**config.mk**
```make
export PLATFORM = ihp-sg13g2
export DESIGN_NAME = safe_lock_supervisor
export DESIGN_NICKNAME = d
export VERILOG_FILES = /design/src/rtl/safe_lock_supervisor.sv
export SDC_FILE = /design/constraint.sdc
export NUM_CORES = 1
export LEC_CHECK = 0
export ABC_CLOCK_PERIOD_IN_PS = 1800
export BUFFER_PORTS_ARGS = -buffer_cell sg13g2_buf_4
export CAP_MARGIN = 20
export CORE_MARGIN = 22
export CORE_UTILIZATION = 50
export DETAILED_ROUTE_END_ITERATION = 8
export PLACE_DENSITY = 0.71
export SLEW_MARGIN = 10
export SYNTH_ARGS = -nofsm -noshare
export SYNTH_HDL_FRONTEND = slang
export SYNTH_SLANG_ARGS = --single-unit
```
**constraint.sdc**
```tcl
create_clock -name clk -period 1.8 [get_ports clk]
set_input_delay 0.09 -clock clk [delete_from_list [all_inputs] [get_ports clk]]
set_output_delay 0.09 -clock clk [all_outputs]
set_load 0.05 [all_outputs]
```
**src/rtl/safe_lock_supervisor.sv**
```systemverilog
// Supervisor behind the safe-code comparator: syncs open_n/fail_n, counts failures,
// times the open window and a blinking lockout. Define SAFE_LOCK_BUZZER_EN to add a lockout buzzer.
module safe_lock_supervisor #(
  parameter int unsigned MAX_FAIL       = 3,
  parameter int unsigned OPEN_CYCLES    = 50000000,
  parameter int unsigned LOCKOUT_CYCLES = 500000000,
  parameter int unsigned BLINK_HALF     = 12500000
`ifdef SAFE_LOCK_BUZZER_EN
  ,
  parameter int unsigned BUZZ_HALF      = 25000
`endif
) (
  input  logic                            clk,
  input  logic                            rst_n,
  input  logic                            open_n,
  input  logic                            fail_n,
  output logic                            safe_open_n,
  output logic                            alarm_led_n,
  output logic                            lockout,
  output logic [$clog2(MAX_FAIL+1)-1:0]   fail_cnt
`ifdef SAFE_LOCK_BUZZER_EN
  ,
  output logic                            buzzer
`endif
);

  localparam int unsigned FCW  = $clog2(MAX_FAIL + 1);
  localparam int unsigned TMAX = (OPEN_CYCLES > LOCKOUT_CYCLES) ? OPEN_CYCLES : LOCKOUT_CYCLES;
  localparam int unsigned TW   = (TMAX > 1) ? $clog2(TMAX) : 1;
  localparam int unsigned BW   = (BLINK_HALF > 1) ? $clog2(BLINK_HALF) : 1;

  localparam logic [FCW-1:0] FC_MAX     = FCW'(MAX_FAIL);
  localparam logic [FCW-1:0] FC_LAST    = FCW'(MAX_FAIL - 1);
  localparam logic [TW-1:0]  OPEN_LOAD  = TW'(OPEN_CYCLES - 1);
  localparam logic [TW-1:0]  LOCK_LOAD  = TW'(LOCKOUT_CYCLES - 1);
  localparam logic [BW-1:0]  BLINK_LAST = BW'(BLINK_HALF - 1);

  localparam logic [1:0] ST_IDLE    = 2'd0;
  localparam logic [1:0] ST_OPEN    = 2'd1;
  localparam logic [1:0] ST_LOCKOUT = 2'd2;

  logic [1:0]     open_sync_q, fail_sync_q;
  logic           open_s, fail_s;
  logic           cls_idle, cls_success, cls_failure;
  logic           evt_success, evt_failure;

  logic [1:0]     state_q, state_d;
  logic [TW-1:0]  timer_q, timer_d;
  logic [BW-1:0]  blink_cnt_q, blink_cnt_d;
  logic           blink_on_q, blink_on_d;
  logic           armed_q, armed_d;
  logic [FCW-1:0] fail_cnt_d;
  logic           safe_open_n_d, alarm_led_n_d, lockout_d;

`ifdef SAFE_LOCK_BUZZER_EN
  localparam int unsigned ZW = (BUZZ_HALF > 1) ? $clog2(BUZZ_HALF) : 1;
  localparam logic [ZW-1:0] BUZZ_LAST = ZW'(BUZZ_HALF - 1);
  logic [ZW-1:0]  buzz_cnt_q, buzz_cnt_d;
  logic           buzzer_d;
`else
  // Buzzer absent: no counter or output in this build.
`endif

  // Two-flop synchronizers for the asynchronous comparator outputs
  always_ff @(posedge clk or negedge rst_n) begin
    if (!rst_n) begin
      open_sync_q <= 2'b11;
      fail_sync_q <= 2'b11;
    end else begin
      open_sync_q <= {open_sync_q[0], open_n};
      fail_sync_q <= {fail_sync_q[0], fail_n};
    end
  end

  assign open_s      = open_sync_q[1];
  assign fail_s      = fail_sync_q[1];
  assign cls_idle    = open_s & fail_s;
  assign cls_success = ~open_s & fail_s;
  assign cls_failure = open_s & ~fail_s;
  assign evt_success = armed_q & cls_success;
  assign evt_failure = armed_q & cls_failure;

  // State and registered outputs
  always_ff @(posedge clk or negedge rst_n) begin
    if (!rst_n) begin
      state_q     <= ST_IDLE;
      timer_q     <= '0;
      blink_cnt_q <= '0;
      blink_on_q  <= 1'b0;
      armed_q     <= 1'b1;
      fail_cnt    <= '0;
      safe_open_n <= 1'b1;
      alarm_led_n <= 1'b1;
      lockout     <= 1'b0;
`ifdef SAFE_LOCK_BUZZER_EN
      buzz_cnt_q  <= '0;
      buzzer      <= 1'b0;
`endif
    end else begin
      state_q     <= state_d;
      timer_q     <= timer_d;
      blink_cnt_q <= blink_cnt_d;
      blink_on_q  <= blink_on_d;
      armed_q     <= armed_d;
      fail_cnt    <= fail_cnt_d;
      safe_open_n <= safe_open_n_d;
      alarm_led_n <= alarm_led_n_d;
      lockout     <= lockout_d;
`ifdef SAFE_LOCK_BUZZER_EN
      buzz_cnt_q  <= buzz_cnt_d;
      buzzer      <= buzzer_d;
`endif
    end
  end

  // Next state and next output values
  always_comb begin
    state_d       = state_q;
    timer_d       = timer_q;
    blink_cnt_d   = blink_cnt_q;
    blink_on_d    = blink_on_q;
    armed_d       = armed_q;
    fail_cnt_d    = fail_cnt;
    safe_open_n_d = 1'b1;
    alarm_led_n_d = 1'b1;
    lockout_d     = 1'b0;
`ifdef SAFE_LOCK_BUZZER_EN
    buzz_cnt_d    = buzz_cnt_q;
    buzzer_d      = 1'b0;
`endif

    // One event per key press; invalid (both low) neither fires nor re-arms
    if (evt_success || evt_failure) begin
      armed_d = 1'b0;
    end else if (cls_idle) begin
      armed_d = 1'b1;
    end

    case (state_q)
      ST_IDLE: begin
        alarm_led_n_d = fail_s;
        if (evt_success) begin
          state_d       = ST_OPEN;
          fail_cnt_d    = '0;
          timer_d       = OPEN_LOAD;
          safe_open_n_d = 1'b0;
          alarm_led_n_d = 1'b1;
        end else if (evt_failure) begin
          if (fail_cnt < FC_LAST) begin
            fail_cnt_d = fail_cnt + FCW'(1);
          end else begin
            state_d       = ST_LOCKOUT;
            fail_cnt_d    = FC_MAX;
            timer_d       = LOCK_LOAD;
            blink_cnt_d   = '0;
            blink_on_d    = 1'b1;
            lockout_d     = 1'b1;
            alarm_led_n_d = 1'b0;
`ifdef SAFE_LOCK_BUZZER_EN
            buzz_cnt_d    = '0;
            buzzer_d      = 1'b1;
`endif
          end
        end
      end

      ST_OPEN: begin
        if (timer_q == '0) begin
          state_d       = ST_IDLE;
          alarm_led_n_d = fail_s;
        end else begin
          timer_d       = timer_q - TW'(1);
          safe_open_n_d = 1'b0;
        end
      end

      ST_LOCKOUT: begin
        if (timer_q == '0) begin
          state_d     = ST_IDLE;
          fail_cnt_d  = '0;
          blink_cnt_d = '0;
          blink_on_d  = 1'b0;
`ifdef SAFE_LOCK_BUZZER_EN
          buzz_cnt_d  = '0;
`endif
        end else begin
          timer_d   = timer_q - TW'(1);
          lockout_d = 1'b1;
          if (blink_cnt_q == BLINK_LAST) begin
            blink_cnt_d = '0;
            blink_on_d  = ~blink_on_q;
          end else begin
            blink_cnt_d = blink_cnt_q + BW'(1);
          end
          alarm_led_n_d = ~blink_on_d;
`ifdef SAFE_LOCK_BUZZER_EN
          if (buzz_cnt_q == BUZZ_LAST) begin
            buzz_cnt_d = '0;
            buzzer_d   = ~buzzer;
          end else begin
            buzz_cnt_d = buzz_cnt_q + ZW'(1);
            buzzer_d   = buzzer;
          end
`endif
        end
      end

      default: begin
        state_d     = ST_IDLE;
        timer_d     = '0;
        blink_cnt_d = '0;
        blink_on_d  = 1'b0;
        fail_cnt_d  = '0;
`ifdef SAFE_LOCK_BUZZER_EN
        buzz_cnt_d  = '0;
`endif
      end
    endcase
  end

endmodule

```
==> results.txt, run 1 <==
The most numerous cell type found on the critical path is sg13g2_a21oi_1. The placed instances occupy a cell area of 0.00676 sq mm. The number of global-route vias before repair is 3026.

In this design, the stage delay of the slowest critical-path cell is 0.27 ns. Port buffering added 8 buffers. The die boundary height came out at 159 um.

A synthesized cell averages 16.3 sq um. For the worst-skew pair, the clock arrives at the later sink with an insertion delay of 0.34 ns. The arrival time of data at the critical path endpoint is 1.79 ns. After clock tree synthesis, the clock-pin slew on the worst setup and hold paths is 0.03 ns. The routed length on Metal2 came out at 5.71 mm. The effective utilization at floorplan came out at 51.0%. The total core area came out at 0.0130 sq mm. The number of detailed-route iterations in the first pass came out at 4. The number of nets produced by synthesis came out at 411.

Cells fill 56.0% of the core in the end. The static leakage is 395 nW. The final hold violation count is 0. Along the worst path, the maximum fanout reaches 8.

For this run, the number of Yosys warnings is 1. The post-route antenna net violation count is 0. The total vias in the final route came out at 2985. The post-CTS repair timing setup buffer count came out at 0. Once the clock tree was built, the resizer swapped 0 gates to a different size. The reported max-cap violation count came out at 0. The share of post-route cells with drive strength above 1 is 7.92%.

Dividing the detail-routed via count by the number of cells gives 6.39. The slew of the pin with the lowest slew margin is 0.382 ns. For this block, the routed nets add up to 10.6 mm of wire. The required time at the endpoint of the critical path came out at 2.01 ns.

The DRC marker count from the first detailed-route iteration is 171. The worst setup path is captured at a register. The time the worst path needs with I/O delays and setup came out at 1.58 ns. The cell count after synthesis came out at 407. Entering global routing, the biggest net connects 17 pins. By startpoint and endpoint, the worst setup path is classified as reg2reg. The horizontal die dimension came out at 159 um. The number of antenna violations at the first check in global routing is 0. After synthesis the cells add up to 0.00663 sq mm.

Of the synthesized area, sequential elements account for 48.8%. The number of placement rows is 30. After routing, the total negative slack on setup checks comes to 0 ns. TritonCTS built the clock tree. The total die area is 0.0253 sq mm.

The cell at the slowest stage of the critical path is sg13g2_or4_1. The fraction of the cycle the final worst path needs came out at 88.0%. The maximum clock insertion buffer count is 2. Static timing analysis puts the maximum clock frequency at 0.632 GHz. The relative max-transition margin is 84.8%. After detailed routing, the average wire length per cell comes to 22.7 um.

The total number of nets in the final design came out at 459. The total of fill cells in the finished design is 715. The final instance area is 0.00728 sq mm. The area overhead of the layout relative to synthesis came out at 9.77%.

The number of different library cells used by synthesis comes to 37. The cell sitting at the root of the clock tree is a sg13g2_buf_4. The worst setup path is launched from a register. The global-route usage over all layers is 5.96%.

The number of tap cells inserted came out at 0. The number of clock buffers added by TritonCTS is 17. The checks that failed: fanout limit. The total half-perimeter wirelength after legalization and detailed placement is 7.95 mm.

The number of register bits inferred by synthesis is 66. The final clock skew is 0.00388 ns. The total congestion overflow is 0. The final count of negative-setup-slack endpoints came out at 0. The number of pins with negative max-slew slack in the final report came out at 0. Traced cell by cell, the critical path runs through nand3_1 > or4_1 > a21oi_1 > buf_1 > nand4_1 > xor2_1 > a21oi_1. The final routed DRC violation total is 0. Wire segments on Metal4 add up to 270 um in the final route. The power density normalized to cell area came out at 654 mW/mm^2. The detailed-routed wire length on Metal3 is 4.60 mm. The clock sink count came out at 66.

In this run the number of H-tree levels came out at 4. The number of max-fanout violations in the final report came to 1. The weighted congestion reported at the end of routability-driven placement is 0.482.

The antenna cell count is 0. The tightest min-delay check is of the reg2reg type. The run finished, with violations left. The first global-routing pass estimated 17.8 mm of wire. The peak supply drop came out at 5.53 mV.

Setup repair after global routing left no endpoint under its margin. The count of boundary I/O pins came out at 9.
state kept, by name (all words and copies together) (netlist names):
signal	flops
timer_q	29
blink_cnt_q	24
fail_cnt	2
fail_sync_q	2
open_sync_q	2
state_q	2
alarm_led_n	1
armed_q	1
blink_on_q	1
lockout	1
safe_open_n	1
timing repair:
| action | 4_1_cts | 5_1_grt |
|---|---|---|
| endpoints found under the hold margin | 3 | 0 |
| hold buffers | 3 | 0 |
| setup endpoints to repair | 0 | 0 |
path summary, 6_finish.rpt:
check / start / endpoint / slack (ns) / cells past startpoint
worst min register to register: fail_sync_q[0]$_DFF_PN1_ / fail_sync_q[1]$_DFF_PN1_ / 0.20 / 0
worst max register to register: blink_cnt_q[0]$_DFFE_PN0P_ / blink_cnt_q[16]$_DFFE_PN0P_ / 0.22 / 7
min in group asynchronous: rst_n / timer_q[15]$_DFFE_PN0P_ / 0.31 / 2
worst max-delay path: blink_cnt_q[0]$_DFFE_PN0P_ / blink_cnt_q[16]$_DFFE_PN0P_ / 0.22 / 7
max in group asynchronous: rst_n / blink_cnt_q[23]$_DFFE_PN0P_ / 0.97 / 4
worst min-delay path: fail_sync_q[0]$_DFF_PN1_ / fail_sync_q[1]$_DFF_PN1_ / 0.20 / 0
stage by stage:
stage	instances	total power, mW	hold WS, ns	worst slack [ns]
floorplan	407	3.36	0.141	0.433
global placement	433	3.61	0.185	0.303
detailed placement	433	3.66	0.193	0.246
CTS	467	4.78	0.204	0.237
global route	467	4.98	0.206	0.0439
finish	467	4.76	0.199	0.217
cells in the mapped netlist:
cell type,count,area [sq um]
sg13g2_buf_8,4,94.3
sg13g2_a221oi_1,7,102
sg13g2_nor2_1,27,196
sg13g2_and3_1,5,63.5
sg13g2_or2_1,4,36.3
sg13g2_and3_2,1,12.7
sg13g2_a21o_2,1,14.5
sg13g2_nand3_1,13,118
sg13g2_xnor2_1,10,145
sg13g2_or3_1,2,25.4
sg13g2_a22oi_1,10,108
sg13g2_nor2_2,1,10.9
sg13g2_and2_1,14,127
sg13g2_mux2_1,2,36.3
sg13g2_a21o_1,14,178
sg13g2_inv_1,31,169
sg13g2_o21ai_1,51,463
sg13g2_and4_1,4,58.1
sg13g2_nand2_1,28,203
sg13g2_buf_1,9,65.3
sg13g2_a21oi_2,1,14.5
sg13g2_buf_2,2,18.1
sg13g2_or4_1,2,29.0
sg13g2_nor4_1,7,76.2
sg13g2_nand3b_1,4,50.8
sg13g2_buf_4,2,29.0
sg13g2_xor2_1,14,203
sg13g2_nor3_1,20,181
sg13g2_a21oi_1,23,209
sg13g2_nor2b_1,5,45.4
sg13g2_dfrbpq_1,66,3230
sg13g2_nand2b_1,6,54.4
sg13g2_nand2b_2,1,14.5
sg13g2_nor3_2,1,16.3
sg13g2_nand4_1,11,120
sg13g2_nor4_2,3,65.3
sg13g2_buf_16,1,45.4
layout make-up:
cell class	count	area [sq um]	share of cell area (%)
sequential	66	3230	44.4
multi-input combinational	292	2980	40.9
timing repair buffer	47	432	5.93
clock buffer	17	392	5.38
inverter	31	169	2.32
clock inverter	14	76.2	1.05
cell families (layout without fill, tap and decap cells):
logic type	after synthesis	after routing	share of synthesized area (%)
AO/OA/AOI/OAI	107	107	16.4
multiplexers	2	2	0.547
XOR/XNOR	24	24	5.25
AND/OR/NAND/NOR	159	159	22.7
buffers and inverters	49	109	6.35
flip-flops	66	66	48.8
worst max-delay path: cells and delay by family, from the launching register on:
kind            cells  cell delay (ns)
compound gates      2             0.29
xor+xnor            1             0.13
buf+inv             1             0.21
flops               1             0.24
simple gates        3             0.60
layout by cell type, fill, tap and decap left out, drive strengths merged:
| cell type | count |
|---|---|
| or4 | 2 |
| a21o | 15 |
| xor2 | 14 |
| a21oi | 24 |
| a22oi | 10 |
| nand2b | 7 |
| or2 | 4 |
| and4 | 4 |
| and3 | 6 |
| or3 | 2 |
| o21ai | 51 |
| dlygate4sd3 | 3 |
| nor2b | 5 |
| nor2 | 28 |
| dfrbpq | 66 |
| inv | 45 |
| nor3 | 21 |
| a221oi | 7 |
| nand4 | 11 |
| mux2 | 2 |
| and2 | 14 |
| nand3b | 4 |
| buf | 61 |
| nor4 | 10 |
| nand3 | 13 |
| xnor2 | 10 |
| nand2 | 28 |
where the power goes:
| group | switching (mW) | internal (mW) |
|---|---|---|
| clock | 0.425 | 0.693 |
| combinational | 0.617 | 0.392 |
| sequential | 0.202 | 2.43 |
metal layers:
| layer | global-route usage (%) | vias to the layer above | share of wire (%) |
|---|---|---|---|
| Metal5 | 0 | - | 0 |
| Metal4 | 0.107 | 0 | 2.6 |
| Metal3 | 9.18 | 44 | 43 |
| Metal2 | 15.3 | 1353 | 54 |
| Metal1 | - | 1588 | - |
(Power assumes the default switching activity.)
==> inputs of run 2 (changes only) <==
--- a/config.mk
+++ b/config.mk
@@ -5,13 +5,14 @@
 export SDC_FILE = /design/constraint.sdc
 export NUM_CORES = 1
 export LEC_CHECK = 0
+export ABC_AREA = 1
 export ABC_CLOCK_PERIOD_IN_PS = 1800
 export BUFFER_PORTS_ARGS = -buffer_cell sg13g2_buf_4
 export CAP_MARGIN = 20
 export CORE_MARGIN = 22
-export CORE_UTILIZATION = 50
+export CORE_UTILIZATION = 45
 export DETAILED_ROUTE_END_ITERATION = 8
-export PLACE_DENSITY = 0.71
+export PLACE_DENSITY = 0.66
 export SLEW_MARGIN = 10
 export SYNTH_ARGS = -nofsm -noshare
 export SYNTH_HDL_FRONTEND = slang
==> run 2 against run 1 <==
Against the previous run: the flow still finishes with violations (fanout limit); first-iteration DRC count shrank 31%; routed wire length shrank 3.7%; non-clock buffer count grew 27; area after synthesis shrank 7.0%; synthesized cell count grew 1.7%; critical path type unchanged; highest routed layer unchanged.
==> results.txt, run 2 <==
The post-route antenna net violation count was 0 (unchanged). The total half-perimeter wirelength after legalization and detailed placement is 7.35 mm (-7.5%). The final-layout worst hold slack was 0.129 ns (-0.0697 ns). The final clock skew is 0.00351 ns (-0.000370 ns). The DRC marker count from the first detailed-route iteration is 118 (-31%). The total vias in the final route came out at 2932 (-1.8%). The final hold violation count is 0 (unchanged). The final instance area is 0.00744 sq mm (+2.2%). The clock transition at the register clock pins on the worst setup and hold paths after CTS came out at 0.03 ns (about the same).

The reported max-cap violation count is 0 (unchanged). The number of register bits inferred by synthesis was 66 (unchanged). The number of global-route vias before repair came out at 2932 (-3.1%). The antenna cell count came out at 0 (unchanged). The post-synthesis share of cell area spent on xor and xnor gates came out at 2.12% (-3.1 points). The post-synthesis sequential area ratio came out at 52.4% (+3.7 points). The weighted congestion reported at the end of routability-driven placement came out at 0.472 (-1.9%). The post-detailed-route via-to-cell ratio is 5.74 (-10%). The share of the synthesized area in the top cell type was 52.4% (+3.7 points). The total die area is 0.0259 sq mm (+2.4%). In the synthesized netlist, the cells that appear most often are 66 x sg13g2_dfrbpq_1, 65 x sg13g2_inv_1, 62 x sg13g2_nor2_1. The first-pass GRT wire length is 16.7 mm (-6.4%).

The worst setup path is captured at a register. The count of input and output buffers came to 8 (unchanged). TritonCTS built the clock tree. STA classifies the critical path startpoint as a register. The clock sink count came to 66 (unchanged). The relative max-transition margin is 86.3% (+1.5 points).

After synthesis, the largest family of logic cells by area is simple AND/OR/NAND/NOR gates. The number of warnings issued by yosys is 1 (unchanged). The critical-path maximum fanout was 4 (-4). The final reports fail on fanout limit. The final setup TNS was 0 ns (unchanged). The synthesized design spends more area on one cell type than any other, namely sg13g2_dfrbpq_1.

The number of nets produced by synthesis came out at 418 (+1.7%). The number of levels in the clock H-tree came out at 4 (unchanged). The maximum clock insertion buffer count came to 2 (unchanged). The synthesized-area fraction occupied by and/or/nand/nor cells came out at 25.1% (+2.4 points). The static leakage came to 397 nW (+0.55%). The final count of negative-setup-slack endpoints came out at 0 (unchanged). The routed wirelength normalized by instance count came out at 19.9 um (-12%). The amount of wire on Metal4 after detailed routing is 276 um (+2.2%).

The root buffer cell chosen for the clock tree is sg13g2_buf_4. The arrival time of data at the critical path endpoint is 1.93 ns (+0.14 ns). The total number of nets in the final design was 503 (+9.6%). The number of tap cells inserted is 0 (unchanged). The total core area came out at 0.0132 sq mm (+1.7%). The cell area after synthesis was 0.00617 sq mm (-7.0%). The routed length on Metal2 is 5.31 mm (-7.0%). timer_q holds more flip-flops than any other register. The power density normalized to cell area was 681 mW/mm^2 (+4.1%).

Setup repair after global routing could not meet its margin everywhere. The slew of the pin with the lowest slew margin is 0.344 ns (-0.0379 ns). The clock network latency to the later pin of the worst-skew pair came out at 0.33 ns (about the same).

The count of boundary I/O pins is 9 (unchanged). The total congestion overflow is 0 (unchanged). The mean area per synthesized cell is 14.9 sq um (-8.6%). The number of library cell types mapped by synthesis came to 28 (-24%).

The horizontal die dimension came out at 161 um (+1.2%). The dominant cell by count in the synthesized netlist is sg13g2_dfrbpq_1. In the layout the commonest cells are 78 x sg13g2_inv_1, 64 x sg13g2_dfrbpq_1, 55 x sg13g2_buf_1. The type of the worst min-delay path is in2async. The synthesized-area fraction occupied by ao, oa, aoi and oai cells is 12.5% (-3.9 points).

The maximum operating frequency is 0.579 GHz (-8.3%). The number of placement rows was 30 (unchanged). The area overhead of the layout relative to synthesis came out at 20.7%. The number of antenna violations at the first check in global routing came to 0 (unchanged).

The number of pins with negative max-slew slack in the final report came out at 0 (unchanged). The time the worst path needs with I/O delays and setup came out at 1.73 ns (+0.144 ns). The number of max-fanout violations in the final report came out at 1 (unchanged). The number of flip-flops in the largest register was 29 (unchanged). The mux contribution to synthesized area is 0% (-0.55 points).

The flow ran to the end, but the final reports show violations. The library cell used most frequently in the layout, excluding fill and tap cells, is sg13g2_inv_1. The wire length reported by the detailed router came to 10.2 mm (-3.7%).

The share of post-route cells with drive strength above 1 is 17.2% (+9.3 points). The pin count of the biggest net entering global routing is 17 (unchanged). The fraction of the cycle the final worst path needs came out at 96.0% (+8.0 points). The number of instances in the synthesized netlist came to 414 (+1.7%). The required time at the endpoint of the critical path was 2.00 ns (about the same). The total clock buffers created by CTS is 17 (unchanged). The global-route usage over all layers is 5.49% (-0.47 points). The die boundary height came out at 161 um (+1.2%). The number of detailed-route iterations in the first pass came out at 4 (unchanged). The worst setup path category is reg2reg. The largest registers in the layout are timer_q x29, blink_cnt_q x24. The effective utilization at floorplan came out at 46.6% (-4.4 points). The post-placement cell area came out at 0.00647 sq mm (-4.3%). The most used flip-flop cell after synthesis is sg13g2_dfrbpq_1. By area the synthesized netlist is led by sg13g2_dfrbpq_1 52%, sg13g2_nor2_1 7.3%, sg13g2_nand2_1 5.9%, sg13g2_inv_1 5.7%, sg13g2_nor3_1 4.3%.

The final routed DRC violation total was 0 (unchanged). The peak supply drop is 6.91 mV (+25%). The detailed-routed wire length on Metal3 came out at 4.60 mm (about the same).
## run 2: layout make-up
type / instances / area [sq um]
fillers: 747 / 5790
flip-flops and latches: 66 / 3240
multi-input cells: 273 / 2640
repair buffers: 74 / 717
clock buffers: 17 / 392
inverters: 67 / 374
clock inverters: 14 / 76.2
## run 2: path summary, 6_finish.rpt
kind | start | to | slack [ns] | cells past startpoint
worst max-delay path | timer_q[0]$_DFFE_PN0P_ | timer_q[27]$_DFFE_PN0P_ | 0.07 | 12
worst min-delay path | rst_n | blink_cnt_q[6]$_DFFE_PN0P_ | 0.13 | 2
worst max register to register | timer_q[0]$_DFFE_PN0P_ | timer_q[27]$_DFFE_PN0P_ | 0.07 | 12
worst min register to register | open_sync_q[0]$_DFF_PN1_ | open_sync_q[1]$_DFF_PN1_ | 0.20 | 0
max in group asynchronous | rst_n | blink_cnt_q[12]$_DFFE_PN0P_ | 1.25 | 4
min in group clk | open_sync_q[0]$_DFF_PN1_ | open_sync_q[1]$_DFF_PN1_ | 0.20 | 0
## run 2: metal layers
metal   global-route usage, %  up-vias  share of wire (%)
Metal1                      -     1591                  -
Metal2                   13.3     1286                 52
Metal3                   9.05       55                 45
Metal4                 0.0880        0                2.7
Metal5                      0        -                  0
## run 2: power breakdown
part	total (mW)	switching (mW)	internal (mW)
Combinational	1.23	0.714	0.512
Sequential	2.72	0.173	2.54
Clock	1.12	0.430	0.692
Total	5.06	1.32	3.75
## run 2: per-stage QoR
step	total power [mW]	worst slack, ns	instances	utilization (%)
global route	5.32	-0.0821	511	56.2
global placement	3.68	0.0680	450	48.9
CTS	4.86	0.0141	488	53.1
floorplan	3.44	0.0172	414	-
detailed placement	3.72	-0.0556	450	48.9
finish	5.06	0.0725	511	56.2
## run 2: timing repair
item,4_1_cts,5_1_grt
hold endpoints to repair,2,0
setup buffers,5,23
hold buffers,2,0
resized for setup,2,49
pin swaps,4,21
endpoints found under the setup margin,29,58
## run 2: critical path, stage by stage (launching register included)
cell,delay [ns]
sg13g2_dfrbpq_2,0.19
sg13g2_nor2_2,0.08
sg13g2_nand4_1,0.17
sg13g2_nor3_2,0.14
sg13g2_nand4_1,0.16
sg13g2_nor3_2,0.15
sg13g2_buf_1,0.11
sg13g2_nand2_2,0.06
sg13g2_nor3_2,0.16
sg13g2_nand2_1,0.14
sg13g2_nand2_1,0.06
sg13g2_nand3_1,0.09
sg13g2_a21oi_1,0.09
## run 2: logic make-up after synthesis
family / count (synthesis)
simple gates: 186
flops: 66
buf+inv: 75
compound gates: 78
xor+xnor: 9
==> inputs of run 3 (changes only) <==
--- a/config.mk
+++ b/config.mk
@@ -9,7 +9,7 @@
 export ABC_CLOCK_PERIOD_IN_PS = 1800
 export BUFFER_PORTS_ARGS = -buffer_cell sg13g2_buf_4
 export CAP_MARGIN = 20
-export CORE_MARGIN = 22
+export CORE_MARGIN = 18
 export CORE_UTILIZATION = 45
 export DETAILED_ROUTE_END_ITERATION = 8
 export PLACE_DENSITY = 0.66
==> run 3 against run 2 <==
Against the previous run: the flow still finishes with violations (fanout limit); register-to-register slack barely moved; sequential cell count is the same; setup slack got worse by 0.013 ns; clock skew up 0.0015 ns; first-iteration DRC count up 58%; core utilization is 0.19 points higher.
==> results.txt, run 3 (same netlist as run 2, synthesis figures left out) <==
Setup repair after global routing could not meet its margin everywhere. The power density normalized to cell area is 679 mW/mm^2 (-0.23%). The slew of the pin with the lowest slew margin came out at 0.278 ns (-0.0661 ns). The slowest stage of the critical path is the sg13g2_dfrbpq_1 cell. The total congestion overflow is 0 (unchanged). Walking the worst path, the cells encountered are inv_1 > nand4_1 > nor3_2 > nand4_1 > nor3_2 > nand4_1 > buf_2 > buf_1 > nor2_2 > nor2b_2 > a21oi_2 > buf_8 > nor3_1. The peak supply drop is 9.10 mV (+32%). The DRC marker count from the first detailed-route iteration came to 187 (+58%). The tree is rooted in a sg13g2_buf_4. The post-detailed-route via-to-cell ratio is 5.83 (+1.6%). The number of flip-flops in the largest register is 29 (unchanged).

The number of tap cells inserted was 0 (unchanged). The total clock buffers created by CTS is 17 (unchanged). The share of total power in combinational logic came out at 24.2% (about the same). The worst reg-to-reg path cell count is 13 (+1).

The count of boundary I/O pins is 9 (unchanged). In the layout the commonest cells are 77 x sg13g2_inv_1, 64 x sg13g2_dfrbpq_1, 52 x sg13g2_nor2_1, 52 x sg13g2_buf_1, 50 x sg13g2_nand2_1. The number of global-route vias before repair is 2936 (+0.14%). The total number of nets in the final design is 503 (unchanged). The clock network latency to the later pin of the worst-skew pair is 0.33 ns (about the same). The checks that failed: fanout limit. timer_q holds more flip-flops than any other register. The die boundary height came out at 153 um (-5.0%).

The share of post-route cells with drive strength above 1 is 16.2% (-0.98 points). The number of max-fanout violations in the final report was 1 (unchanged). The routed length on Metal2 is 5.54 mm (+4.2%). The final routed DRC violation total came out at 0 (unchanged). The required time at the endpoint of the critical path is 2.01 ns (about the same). The number of antenna violations at the first check in global routing is 0 (unchanged). The static leakage was 407 nW (+2.4%). The effective utilization at floorplan came out at 46.6% (unchanged). The worst register-to-register path begins at timer_q[3]$_DFFE_PN0P_.

The maximum operating frequency came out at 0.575 GHz (-0.75%). The post-placement cell area came to 0.00649 sq mm (+0.36%). The total of fill cells in the finished design came out at 711 (-4.8%).

The final count of negative-setup-slack endpoints was 0 (unchanged). The time the worst path needs with I/O delays and setup was 1.74 ns (+0.0130 ns). The routed wirelength normalized by instance count came out at 20.2 um (+1.4%).

The largest registers in the layout are timer_q x29, blink_cnt_q x24. The critical path is of the reg2reg type. In this run the critical register-to-register path is captured at blink_cnt_q[15]$_DFFE_PN0P_. The library cell used most frequently in the layout, excluding fill and tap cells, is sg13g2_inv_1. The horizontal die dimension is 153 um (-5.0%). The count of input and output buffers was 8 (unchanged). The endpoint of the worst hold path is open_sync_q[1]$_DFF_PN1_. The total half-perimeter wirelength after legalization and detailed placement came out at 7.32 mm (-0.32%).

The cell internal power dissipation came out at 3.76 mW (+0.20%). The register-to-register setup slack came out at 0.06 ns (about the same). The buffers plus inverters on the worst setup path is 4 (+3). The worst setup path is captured at a register. The final clock skew came out at 0.00500 ns (+0.00148 ns).

The net switching component of the power is 1.31 mW (-0.15%). The delay of the slowest critical-path stage is 0.18 ns (about the same). The number of levels in the clock H-tree came out at 4 (unchanged). The wire length reported by the detailed router is 10.3 mm (+1.4%). The detailed-routed wire length on Metal3 came out at 4.58 mm (-0.52%). The clock sink count is 66 (unchanged). The total die area was 0.0234 sq mm (-9.7%).

From synthesis to final layout, the design area changed by 21.1%. The switching part of the total came out at 25.9% (-0.067 points). The number of placement rows is 30 (unchanged). The total vias in the final route was 2979 (+1.6%). The share of the core filled with cells in the final layout is 56.4% (+0.19 points). The critical-path maximum fanout came out at 5 (+1).

The fraction of the cycle the final worst path needs is 96.7% (+0.72 points). The final hold violation count came out at 0 (unchanged). The number of detailed-route iterations in the first pass came out at 4 (unchanged). The number of pins with negative max-slew slack in the final report was 0 (unchanged). In this run the top signal layer used is Metal4.

The dominant delay contributor by cell family on the critical path is simple AND/OR/NAND/NOR gates. The sequential share of power came out at 53.6% (about the same). The post-route antenna net violation count was 0 (unchanged). The arrival time of data at the critical path endpoint came out at 1.95 ns (+0.02 ns). The final instance area is 0.00746 sq mm (+0.34%).

The global-route usage over all layers was 6.20% (+0.70 points). The relative max-transition margin came out at 88.9% (+2.6 points). The final setup TNS came out at 0 ns (unchanged). The part of the power in the clock network is 22.1% (about the same). STA classifies the critical path startpoint as a register.

The depth of the worst hold-timing path is 0. The worst hold path begins at open_sync_q[0]$_DFF_PN1_. The reported max-cap violation count is 0 (unchanged). TritonCTS built the clock tree. The type of the worst min-delay path is reg2reg. The first-pass GRT wire length came to 16.6 mm (-0.22%). The weighted congestion reported at the end of routability-driven placement came out at 0.457 (-3.2%). The pin count of the biggest net entering global routing is 17 (unchanged). The cell that appears most often on the critical path is sg13g2_nand4_1. The amount of wire on Metal4 after detailed routing came out at 218 um (-21%). The clock transition at the register clock pins on the worst setup and hold paths after CTS came out at 0.03 ns (about the same). The run finished, with violations left. The antenna cell count came out at 0 (unchanged).

The maximum clock insertion buffer count came out at 2 (unchanged). The total core area was 0.0132 sq mm (unchanged). The post-layout total power came out at 5.07 mW (+0.11%).
[run 3: cell count changes in the layout (fill, tap and decap cells not counted), moves of 2 or more]
cell,before,now
sg13g2_buf_1,55,52
sg13g2_buf_8,22,24
sg13g2_nand2_1,46,50
sg13g2_nand2_2,5,1
sg13g2_nor2_1,46,52
sg13g2_nor2_2,20,14
sg13g2_nor3_1,15,12
sg13g2_nor3_2,18,21
[run 3: metrics by stage]
step	cells	setup WS, ns	hold slack [ns]
2_1_floorplan	414	0.0172	0.141
3_3_place_gp	455	0.0556	0.187
3_5_place_dp	455	0.00802	0.189
4_1_cts	491	0.0144	0.203
5_1_grt	511	-0.108	0.209
6_report	511	0.0595	0.200
[run 3: routing by layer]
metal   track usage [%]  vias up
Metal1                -     1598
Metal2             15.3     1327
Metal3             10.1       54
Metal4           0.0392        0
Metal5                0        -
[run 3: power by group through the flow]
stage / Clock (mW) / Combinational [mW] / Sequential [mW]
after floorplan: 0 / 0.748 / 2.69
after global placement: 0 / 0.997 / 2.70
after detailed placement: 0 / 1.02 / 2.71
after CTS: 1.15 / 1.03 / 2.69
after global routing: 1.22 / 1.39 / 2.75
final: 1.12 / 1.23 / 2.72
[run 3: layout make-up]
type                            instances  area [sq um]  area share (%)
Sequential cell                        66          3240            43.4
Clock inverter                         14          76.2            1.02
Timing Repair Buffer                   74           758            10.2
Inverter                               67           376            5.03
Multi-Input combinational cell        273          2630            35.2
Clock buffer                           17           392            5.25
[run 3: how the worst max path moves through the flow]
| stage | startpoint | to | slack (ns) | depth (start not counted) |
|---|---|---|---|---|
| floorplan | timer_q[1]$_DFFE_PN0P_ | timer_q[20]$_DFFE_PN0P_ | 0.02 | 11 |
| global placement | timer_q[1]$_DFFE_PN0P_ | timer_q[25]$_DFFE_PN0P_ | 0.06 | 13 |
| detailed placement | timer_q[1]$_DFFE_PN0P_ | timer_q[12]$_DFFE_PN0P_ | 0.008 | 11 |
| CTS | timer_q[1]$_DFFE_PN0P_ | timer_q[25]$_DFFE_PN0P_ | 0.01 | 13 |
| global route | timer_q[1]$_DFFE_PN0P_ | blink_cnt_q[15]$_DFFE_PN0P_ | -0.11 | 13 |
| finish | timer_q[3]$_DFFE_PN0P_ | blink_cnt_q[15]$_DFFE_PN0P_ | 0.06 | 13 |
[run 3: repair_timing]
| action | in CTS | in global routing |
|---|---|---|
| hold buffers | 3 | 0 |
| setup buffers | 2 | 20 |
| setup endpoints to repair | 1 | 53 |
| hold endpoints to repair | 6 | 0 |
| pin swaps | 1 | 14 |
| resized for setup | 0 | 48 |
